===== src/rtl/special_result_encoder_div.sv =====
// Special-case result encoder for a HUB-format divider: classifies the operands,
// selects the final quotient (or passes the datapath quotient through) and raises IEEE-style flags.
module special_result_encoder_div #(
    parameter int M            = 23,
    parameter int E            = 8,
    parameter int special_case = 7,
    localparam int C           = (special_case > 1) ? $clog2(special_case) : 1,
    localparam int W           = E + M + 1
) (
    input  logic         clk,
    input  logic         rst_l,
    input  logic         in_valid,
    output logic         in_ready,
    input  logic [W-1:0] X,
    input  logic [W-1:0] Y,
    input  logic [C-1:0] X_special_case,
    input  logic [C-1:0] Y_special_case,
    input  logic         X_one,
    input  logic [W-1:0] Q,
    output logic         out_valid,
    input  logic         out_ready,
    output logic [W-1:0] Z,
    output logic         flag_invalid,
    output logic         flag_div_zero,
    output logic         sticky_invalid,
    output logic         sticky_div_zero,
    input  logic         clear_flags
);

    localparam logic [1:0] KIND_NONE = 2'd0;
    localparam logic [1:0] KIND_INF  = 2'd1;
    localparam logic [1:0] KIND_ZERO = 2'd2;
    localparam logic [1:0] KIND_ONE  = 2'd3;

    localparam logic [3:0] RULE_INV_INF  = 4'd0;
    localparam logic [3:0] RULE_INV_ZERO = 4'd1;
    localparam logic [3:0] RULE_X_INF    = 4'd2;
    localparam logic [3:0] RULE_Y_ZERO   = 4'd3;
    localparam logic [3:0] RULE_X_ZERO   = 4'd4;
    localparam logic [3:0] RULE_Y_INF    = 4'd5;
    localparam logic [3:0] RULE_ONE      = 4'd6;
    localparam logic [3:0] RULE_Y_ONE    = 4'd7;
    localparam logic [3:0] RULE_PASS     = 4'd8;

    // Signed zeros/infinities/ones collapse to a kind; the sign comes from the operand itself.
    function automatic logic [1:0] decode_kind(input logic [C-1:0] code);
        logic [1:0] kind;
        case (int'(code))
            32'sd1, 32'sd2: kind = KIND_INF;
            32'sd3, 32'sd4: kind = KIND_ZERO;
            32'sd5, 32'sd6: kind = KIND_ONE;
            default:        kind = KIND_NONE;
        endcase
        return kind;
    endfunction

    logic [1:0]   x_kind_s;
    logic [1:0]   y_kind_s;
    logic [3:0]   rule_s;
    logic         sign_s;
    logic         adv1_s;
    logic         adv2_s;
    logic         xfer_s;
    logic [W-1:0] z_next_s;
    logic         inv_next_s;
    logic         dz_next_s;

    logic         s1_valid_r;
    logic [3:0]   s1_rule_r;
    logic         s1_sign_r;
    logic [W-2:0] s1_payload_r;
    logic [W-1:0] s1_q_r;
    logic         s2_valid_r;

    assign adv2_s    = !s2_valid_r || out_ready;
    assign adv1_s    = !s1_valid_r || adv2_s;
    assign in_ready  = adv1_s;
    assign out_valid = s2_valid_r;
    assign xfer_s    = s2_valid_r && out_ready;
    assign x_kind_s  = decode_kind(X_special_case);
    assign y_kind_s  = decode_kind(Y_special_case);
    assign sign_s    = X[E+M] ^ Y[E+M];

    // First-match rule selection over the operand classes.
    always_comb begin
        rule_s = RULE_PASS;
        if ((x_kind_s == KIND_INF) && (y_kind_s == KIND_INF)) begin
            rule_s = RULE_INV_INF;
        end else if ((x_kind_s == KIND_ZERO) && (y_kind_s == KIND_ZERO)) begin
            rule_s = RULE_INV_ZERO;
        end else if (x_kind_s == KIND_INF) begin
            rule_s = RULE_X_INF;
        end else if (y_kind_s == KIND_ZERO) begin
            rule_s = RULE_Y_ZERO;
        end else if (x_kind_s == KIND_ZERO) begin
            rule_s = RULE_X_ZERO;
        end else if (y_kind_s == KIND_INF) begin
            rule_s = RULE_Y_INF;
        end else if ((y_kind_s == KIND_ONE) && X_one) begin
            rule_s = RULE_ONE;
        end else if (y_kind_s == KIND_ONE) begin
            rule_s = RULE_Y_ONE;
        end else begin
            rule_s = RULE_PASS;
        end
    end

    // Stage 1: capture the classification and the operands the encoder may still need.
    always_ff @(posedge clk or negedge rst_l) begin
        if (!rst_l) begin
            s1_valid_r   <= 1'b0;
            s1_rule_r    <= RULE_PASS;
            s1_sign_r    <= 1'b0;
            s1_payload_r <= '0;
            s1_q_r       <= '0;
        end else if (adv1_s) begin
            s1_valid_r <= in_valid;
            if (in_valid) begin
                s1_rule_r    <= rule_s;
                s1_sign_r    <= sign_s;
                s1_payload_r <= X[E+M-1:0];
                s1_q_r       <= Q;
            end
        end
    end

    // Result encoding from the registered rule; invalid results are always the positive NaN pattern.
    always_comb begin
        z_next_s   = s1_q_r;
        inv_next_s = 1'b0;
        dz_next_s  = 1'b0;
        case (s1_rule_r)
            RULE_INV_INF, RULE_INV_ZERO: begin
                z_next_s   = {1'b0, {(W-1){1'b1}}};
                inv_next_s = 1'b1;
            end
            RULE_X_INF:  z_next_s = {s1_sign_r, {(W-1){1'b1}}};
            RULE_Y_ZERO: begin
                z_next_s  = {s1_sign_r, {(W-1){1'b1}}};
                dz_next_s = 1'b1;
            end
            RULE_X_ZERO, RULE_Y_INF: z_next_s = {s1_sign_r, {(W-1){1'b0}}};
            RULE_ONE:    z_next_s = {s1_sign_r, 1'b1, {(E+M-1){1'b0}}};
            RULE_Y_ONE:  z_next_s = {s1_sign_r, s1_payload_r};
            default:     z_next_s = s1_q_r;
        endcase
    end

    // Stage 2: output register, frozen while the consumer stalls.
    always_ff @(posedge clk or negedge rst_l) begin
        if (!rst_l) begin
            s2_valid_r    <= 1'b0;
            Z             <= '0;
            flag_invalid  <= 1'b0;
            flag_div_zero <= 1'b0;
        end else if (adv2_s) begin
            s2_valid_r <= s1_valid_r;
            if (s1_valid_r) begin
                Z             <= z_next_s;
                flag_invalid  <= inv_next_s;
                flag_div_zero <= dz_next_s;
            end
        end
    end

    // Sticky flags accumulate on delivered results; a set in the same cycle beats a clear.
    always_ff @(posedge clk or negedge rst_l) begin
        if (!rst_l) begin
            sticky_invalid  <= 1'b0;
            sticky_div_zero <= 1'b0;
        end else begin
            if (xfer_s && flag_invalid) begin
                sticky_invalid <= 1'b1;
            end else if (clear_flags) begin
                sticky_invalid <= 1'b0;
            end
            if (xfer_s && flag_div_zero) begin
                sticky_div_zero <= 1'b1;
            end else if (clear_flags) begin
                sticky_div_zero <= 1'b0;
            end
        end
    end

endmodule


===== config.mk =====
export PLATFORM = asap7
export DESIGN_NAME = special_result_encoder_div
export DESIGN_NICKNAME = d
export VERILOG_FILES = /design/src/rtl/special_result_encoder_div.sv
export SDC_FILE = /design/constraint.sdc
export NUM_CORES = 1
export LEC_CHECK = 0
export BUFFER_PORTS_ARGS = -buffer_cell BUFx4_ASAP7_75t_R
export CORE_MARGIN = 1
export CORE_UTILIZATION = 41
export CORNER = BC
export CTS_CLUSTER_DIAMETER = 40
export DETAILED_ROUTE_END_ITERATION = 10
export PLACE_DENSITY = 0.68
export SYNTH_ARGS = -nofsm -noshare
export SYNTH_HDL_FRONTEND = slang
export SYNTH_SLANG_ARGS = --single-unit

===== constraint.sdc =====
# times in ps, capacitances in fF
create_clock -name clk -period 305 [get_ports clk]
set_input_delay 61 -clock clk [delete_from_list [all_inputs] [get_ports clk]]
set_output_delay 61 -clock clk [all_outputs]
set_load 2 [all_outputs]

# Yosys cells after proc, flatten, opt, wreduce, memory -nomap -nowiden
# Cells that the tools add are included.
dict set report word_totals {
  input_bits 108
  reg_bits 106
  wordCells 76
}
dict set report classes {
  reduce_logical 24
  eq_ne 24
  bitwise_logic 1
  n_mux 16
}
# cell n
set ops {}
lappend ops {{case mux 32 bit (5 select lines)} 1}
lappend ops {{2-to-1 mux 4 bit} 8}
lappend ops {{== test 3 bit, second input constant} 6}
lappend ops {{OR reduction 2 bit} 9}
lappend ops {{== test 4 x 3 -> 1 bit, second input constant} 4}
lappend ops {{== test 3 x 2 -> 1 bit, second input constant} 4}
lappend ops {{case mux 2 bit (3 select lines)} 2}
lappend ops {{== test 4 x 2 -> 1 bit, second input constant} 2}
lappend ops {{== test 2 bit, second input constant} 3}
lappend ops {{== test 3 x 1 -> 1 bit, second input constant} 2}
lappend ops {{logical AND 1 bit} 6}
lappend ops {{2-to-1 mux 1 bit} 5}
lappend ops {{== test 2 x 1 -> 1 bit, second input constant} 2}
lappend ops {{== test 4 x 1 -> 1 bit, second input constant} 1}
lappend ops {{zero test 4 bit} 1}
lappend ops {{AND reduction 2 bit} 2}
lappend ops {{nonzero test 2 bit} 2}
lappend ops {{zero test 1 bit} 2}
lappend ops {{logical OR 1 bit} 2}
lappend ops {{XOR 1 bit} 1}

# Depth between registers and ports, before layout
# Gate-level depths: netlist (run 1).
dict set report depth {
  word_depth 12
  ltp_mapped 7
  ltp_nobuf 5
}

# Least setup slack after synthesis (run 1)
# Ideal clock, no wire load.
dict set report synth_timing {
  kind {in2reg}
  start {input out_ready}
  end {register s1_rule_r[0]}
  slack_ps 123.5
  path_buffers 2
  arrival_time_ps 166.4
  setup_ps 15.1
  cell_stages 6
  path_cell_list {OR3x1 > BUFx6f > AND2x4 > BUFx12f > OA211x2 > AOI21x1}
}
dict set report synth_via {
  elab_chain_len 3
}
# element line_no
set synth_lines {}
lappend synth_lines {{from (decl)} 21} ;# input logic out_ready,
lappend synth_lines {{logical OR 1 bit} 75} ;# assign adv2_s = !s2_valid_r || out_ready;
lappend synth_lines {{logical OR 1 bit} 76} ;# assign adv1_s = !s1_valid_r || adv2_s;
lappend synth_lines {{via in_ready} 13} ;# output logic in_ready,
lappend synth_lines {{AND reduction 2 bit (no source line)} -}
lappend synth_lines {{to (signal assigned)} 119} ;# s1_rule_r <= rule_s;
lappend synth_lines {{to (decl)} 69} ;# logic [3:0] s1_rule_r;
# The timed path passes the listed nets, and every way through them passes these cells.
# A chain may end at the register's enable or synchronous reset.

# Worst setup path in the final report (run 1)
dict set report layout_timing {
  start {register s2_valid_r (netlist: out_valid)}
  end {output in_ready}
}
dict set report layout_via {
  elab_chain_len 3
}
# element line_no
set layout_lines {}
lappend layout_lines {{from (decl)} 73} ;# logic s2_valid_r;
lappend layout_lines {{from (signal assigned)} 157} ;# s2_valid_r <= s1_valid_r;
lappend layout_lines {{zero test 1 bit} 75}
lappend layout_lines {{logical OR 1 bit} 75}
lappend layout_lines {{logical OR 1 bit} 76}
lappend layout_lines {{to (decl)} 13}
# Every way passes these cells.

==> reports/qor.yml, run 1 <==
synth_compound_area_share_pct: 24.27
die_height_um: 15.34
viasPerCell: 6.475
upper_clock_frequency_limit_mhz: 4404
most_common_cell_after_layout_fill_and_taps_aside: "BUFx4_ASAP7_75t_R"
worst_clock_skew_ps: 3.072
slew_violations: 0
largest_net_degree_at_the_start_of_global_routing: 48
insertion_delay_ps: 49
ys_seq_area_share_pct: 55.05
core_area_um2: 175.7
final_critical_delay_including_setup_and_external_delays_ps: 227.1
worst_hold_check_slack_ps: 18.33
setup-violations-final: 0
share_of_the_synthesized_area_in_the_top_cell_type_pct: 55.05
detailedRoute.firstIterationViolations: 213
worst-endpoint-required_ps: 244
r2r_cells: 5
grt_first_pass_wirelength_um: 2390
first_global_vias: 4849
rows: 49
p_sw_share_pct: 32.07
syn-cell-area_um2: 72.99
io-pin-count: 146
min_delay_path_depth: 2
synth_comb_area_leader: "compound AO/OA/AOI/OAI gates"
result_of_the_run: "complete, no violations"
dpl-instance-area_um2: 90.28
lkg_pwr_uw: 0.04159
fin_tns_setup_ps: 0
cp.arrival_ps: 166
yosys.area.top_type: "DFFASRHQNx1_ASAP7_75t_R"
cts_root_buffer: "BUFx4_ASAP7_75t_R"
ys_ff_latch: 106
timing.hold.worst.start: "clear_flags"
final_weighted_congestion_of_routability_driven_global_placement: 0.5640
adder_and_majority_gate_portion_of_the_synthesized_area_pct: 0.1798
tritoncts: "built"
timing.final.hold_violations: 0
clock_sinks: 106
crit-reg2reg-launch: "out_valid"
xor_xnor_cell_area_share_of_the_yosys_netlist_pct: 0.8789
avgSynthCellArea_um2: 0.1604
route.layer.m2.wl_um: 564
wl_per_cell_um: 1.952
timing_worst_slew_pin_value_ps: 108.5
timing.hold.worst.class: "input pin to flop"
antenna_cells_inserted: 0
crit_path_end_kind: "output pin"
cts_max_level: 3
power-per-cell-area_nw_per_um2: 15300
cts_post_setup_buffers_inserted: 0
hold_end: "sticky_div_zero"
cts-resized-gates: 0
detailedRoute.firstPassIterationCount: 2
ys_warn_count: 1
r2r-end: "s1_q_r[24]"
drive_above_1_share_pct: 33.48
drc: 0
final_nets: 773
numCtsBuffers: 9
design.die.area_um2: 235.4
timing.setup.critical_path_class: "flop to output pin"
max-clock-path-buffers: 2
critical_path.startpoint_type: "flop"
mostFrequentLayoutCells: "BUFx4_ASAP7_75t_R (123), DFFASRHQNx1_ASAP7_75t_R (106), TIEHIx1_ASAP7_75t_R (106)"
die_x_um: 15.34
net-switching-power_uw: 451.8
critPathMaxFanout: 4
share_of_the_clock_period_used_by_the_worst_path_pct: 74.44
yosys.cell_types.count: 29
post-route-cell-area_um2: 92.06
wl_um: 1497
initial_core_util_pct: 41.53
netlist_top_cells_area: "DFFASRHQNx1_ASAP7_75t_R (55%), NOR2x1_ASAP7_75t_R (8.0%), AO21x1_ASAP7_75t_R (4.8%), AO21x2_ASAP7_75t_R (4.2%), AOI21x1_ASAP7_75t_R (3.2%)"
grt-ovfl-total: 0
rsz0062_at_grt: "no"
peakVddDrop_uv: 3978
clock_group_share_of_total_power_pct: 21.5
postCtsHoldBufs: 0
maxSlewHeadroom_pct: 66.09
power.internal_uw: 956.9
combPwrFrac_pct: 32.9
synth_instances: 455
maxcap_viol_count: 0
antenna_violating_nets_post_route: 0
detailedPlacementHpwl_um: 1055
regToRegSetupSlack_ps: 82
vias: 4966
cts.clk_slew.worst_paths_ps: 22
m3WireLength_um: 716
global_route.usage.total_pct: 8.000
dr_wl_m4_um: 135
power.share.sequential_pct: 45.7
area_delta_synth_final_pct: 26.13
synth_simple_gate_area_share_pct: 12.54
io_buffer_count: 114
==> worst max-delay path by stage <==
stage                    from               end  slack, ps
detailed placement  out_ready   s1_payload_r[6]         75
floorplan           out_ready      s1_rule_r[0]        123
global route        out_valid          in_ready         72
global placement    out_ready  s1_payload_r[18]         74
CTS                 out_valid          in_ready         76
finish              out_valid          in_ready         78
==> per-layer routing <==
layer / up-vias / track usage (%) / share of wire, %
M3: 301 / 15.26 / 48
M7: - / 0 / 0
M2: 2740 / 18.76 / 38
M1: 1848 / - / -
M4: 77 / 2.096 / 9.0
M6: 0 / 0 / 0
M5: 0 / 3.384 / 5.4
==> Yosys cell counts, drive strengths merged <==
cell type / n
AO221: 14
AND3: 1
NAND2: 9
OR3: 15
AO32: 1
XOR2: 1
AOI21: 20
XNOR2: 3
OR4: 2
OAI21: 15
NOR2: 67
OA21: 21
OA211: 20
AND2: 3
BUF: 32
INV: 44
MAJ: 1
DFFASRHQN: 106
OAI22: 3
TIEHI: 1
OR2: 3
AND4: 3
AO21: 70
==> area by class of cell <==
type                       count  area, um^2
tie                          106       4.636
sequential                   106       40.18
clock inverter                 1     0.07290
fill                         922       83.69
multi-input combinational    272       27.64
inverter                      44       1.925
tap                           98       2.858
clock buffer                  14       1.706
timing repair buffer         126       13.03
==> per-stage QoR <==
step	setup slack (ps)	std cells	total power, uW	util [%]
floorplan	123.5	560	958.5	-
global placement	73.65	752	1117	51.37
detailed placement	74.57	752	1122	51.37
CTS	76.23	767	1417	52.38
global route	71.51	767	1457	52.38
finish	77.94	767	1409	52.38
==> cells by family (layout without fill, tap and decap cells) <==
kind of cell | Yosys count | after routing
DFF | 106 | 106
other | 1 | 106
adders and majority gates | 1 | 1
and+or+nand+nor | 103 | 103
xor gates and xnor gates | 4 | 4
buffers and inverters | 76 | 185
AOI/OAI and AO/OA | 164 | 164
==> state kept, by name (all words and copies together) (netlist names) <==
| register | cells |
|---|---|
| s1_q_r | 32 |
| Z | 32 |
| sticky_invalid | 1 |
| flag_invalid | 1 |
| flag_div_zero | 1 |
| s1_payload_r | 31 |
| sticky_div_zero | 1 |
| s1_valid_r | 1 |
| s1_rule_r | 4 |
| s1_sign_r | 1 |
| out_valid | 1 |
==> power by group through the flow <==
stage / clock network, uW / registers, uW / logic, uW
floorplan: 0 / 648 / 311
finish: 302 / 643 / 463
global route: 321 / 650 / 486
detailed placement: 0 / 657 / 465
CTS: 307 / 644 / 466
global placement: 0 / 655 / 461
==> worst max-delay path, cell delays in order, from the launching register on <==
cell	delay [ps]
DFFASRHQNx1_ASAP7_75t_R	55
OR3x1_ASAP7_75t_R	36
BUFx4_ASAP7_75t_R	25
(Power assumes the default switching activity.)
==> run 2, diff against run 1 <==
Clock period 305 ps to 212 ps, I/O delays scaled along.
==> reports/qor.yml, run 2 (same netlist as run 1, synthesis figures left out) <==
result_of_the_run: "complete, no violations"
cts_root_buffer: "BUFx4_ASAP7_75t_R"
cp_cell_sequence: "OR3x1, BUFx4"
dpl-instance-area_um2: 91.15
critical_path.startpoint_type: "flop"
antenna_cells_inserted: 0
largest_net_degree_at_the_start_of_global_routing: 36
power-per-cell-area_nw_per_um2: 21720
die_x_um: 15.34
slew_violations: 0
cp.arrival_ps: 154
fillers: 913
maxSlewHeadroom_pct: 73.05
rows: 49
m3WireLength_um: 708
timing.hold.worst.class: "input pin to flop"
rsz0062_at_grt: "no"
mostFrequentLayoutCells: "BUFx4_ASAP7_75t_R (123), DFFASRHQNx1_ASAP7_75t_R (106), TIEHIx1_ASAP7_75t_R (106)"
crit-reg2reg-launch: "s1_valid_r"
numCtsBuffers: 9
fin_tns_setup_ps: 0
area_delta_synth_final_pct: 27.55
io-pin-count: 146
critPathMaxFanout: 4
critPathMaxStageDelay_ps: 46
timing.final.hold_violations: 0
grt_first_pass_wirelength_um: 2356
largest_registers: "Z x32, s1_q_r x32, s1_payload_r x31"
bufs_and_invs_on_worst_path: 1
wl_um: 1503
cts_max_level: 3
antenna_violating_nets_post_route: 0
insertion_delay_ps: 49
placed_cells_incl_taps: 760
dr_wl_m4_um: 134
regToRegSetupSlack_ps: 28
cpMaxStageDelayCell: "DFFASRHQNx1_ASAP7_75t_R"
max-clock-path-buffers: 2
drc: 0
worst_path_dominant_cell_family: "flip-flops"
setup-violations-final: 0
first_global_vias: 4739
maxcap_viol_count: 0
upper_clock_frequency_limit_mhz: 5092
crit_path_end_kind: "output pin"
final_cells: 779
io_buffer_count: 114
clock_sinks: 106
detailedPlacementHpwl_um: 1070
cts.clk_slew.worst_paths_ps: 21
final_critical_delay_including_setup_and_external_delays_ps: 196.4
share_of_the_clock_period_used_by_the_worst_path_pct: 92.63
core_area_um2: 175.7
die_height_um: 15.34
peakVddDrop_uv: 5218
wl_per_cell_um: 1.929
final_weighted_congestion_of_routability_driven_global_placement: 0.5693
worst_clock_skew_ps: 3.170
tritoncts: "built"
lkg_pwr_uw: 0.04241
global_route.usage.total_pct: 7.959
drive_above_1_share_pct: 34.65
timing.setup.critical_path_class: "flop to output pin"
vias: 4997
timing_worst_slew_pin_value_ps: 86.22
post-route-cell-area_um2: 93.09
design.die.area_um2: 235.4
final_nets: 784
grt-ovfl-total: 0
detailedRoute.firstPassIterationCount: 3
routed.top_layer: "M5"
worst-endpoint-required_ps: 170
timing.hold.worst.start: "out_ready"
route.layer.m2.wl_um: 580
detailedRoute.firstIterationViolations: 102
viasPerCell: 6.415
timing_startpoint_of_the_critical_path: "s1_valid_r"
initial_core_util_pct: 41.53
worst_hold_check_slack_ps: 3.377
most_common_cell_after_layout_fill_and_taps_aside: "BUFx4_ASAP7_75t_R"
-- run 2: changes by cell type in the layout (fill, tap and decap cells not counted) --
cell,previous run,this run
BUFx2_ASAP7_75t_R,2,6
BUFx6f_ASAP7_75t_R,6,9
BUFx12_ASAP7_75t_R,2,1
INVx4_ASAP7_75t_R,0,1
BUFx3_ASAP7_75t_R,6,12
INVx3_ASAP7_75t_R,1,0
-- run 2: cell type report --
cell class	count	area, um^2	area share [%]
clock buffers	15	1.618	1.738
tie cells	106	4.636	4.980
multi-input cells	272	27.64	29.69
well taps	98	2.858	3.070
repair buffers	137	14.14	15.19
flip-flops and latches	106	40.18	43.16
inverters	44	1.925	2.067
clock inverters	1	0.08748	0.09397
-- run 2: final timing paths --
path,cells past startpoint,end
max,2,in_ready
min,2,out_valid
min reg2reg,1,Z[3]
min in group asynchronous,2,s1_q_r[27]
max in group asynchronous,3,s1_payload_r[24]
max reg2reg,5,s1_payload_r[20]
-- run 2: repair_timing --
item | CTS | global route
gates resized for setup | 0 | 0
endpoints found under the setup margin | 0 | 1
endpoints found under the hold margin | 2 | 6
hold buffers | 1 | 1
setup buffers | 0 | 1
-- run 2: power by group --
| group | switching [uW] | leakage (uW) | internal (uW) |
|---|---|---|---|
| Sequential | 111 | 0.0124 | 815 |
| Combinational | 308 | 0.0287 | 368 |
| Clock | 238 | 0.00130 | 182 |
| Total | 657 | 0.0424 | 1360 |
-- run 2: metal layers --
layer / vias up / global-route usage, %
M4: 77 / 2.164
M7: - / 0
M2: 2760 / 18.82
M6: 0 / 0
M1: 1871 / -
M5: 0 / 3.277
M3: 289 / 15.07
-- run 2: stage by stage --
| step | setup WS (ps) | power [uW] | utilization (%) |
|---|---|---|---|
| detailed placement | 15.59 | 1623 | 51.87 |
| global placement | 16.05 | 1615 | 51.87 |
| floorplan | 36.15 | 1379 | - |
| CTS | 2.104 | 2030 | 52.88 |
| global route | 8.518 | 2089 | 52.97 |
| finish | 15.61 | 2022 | 52.97 |
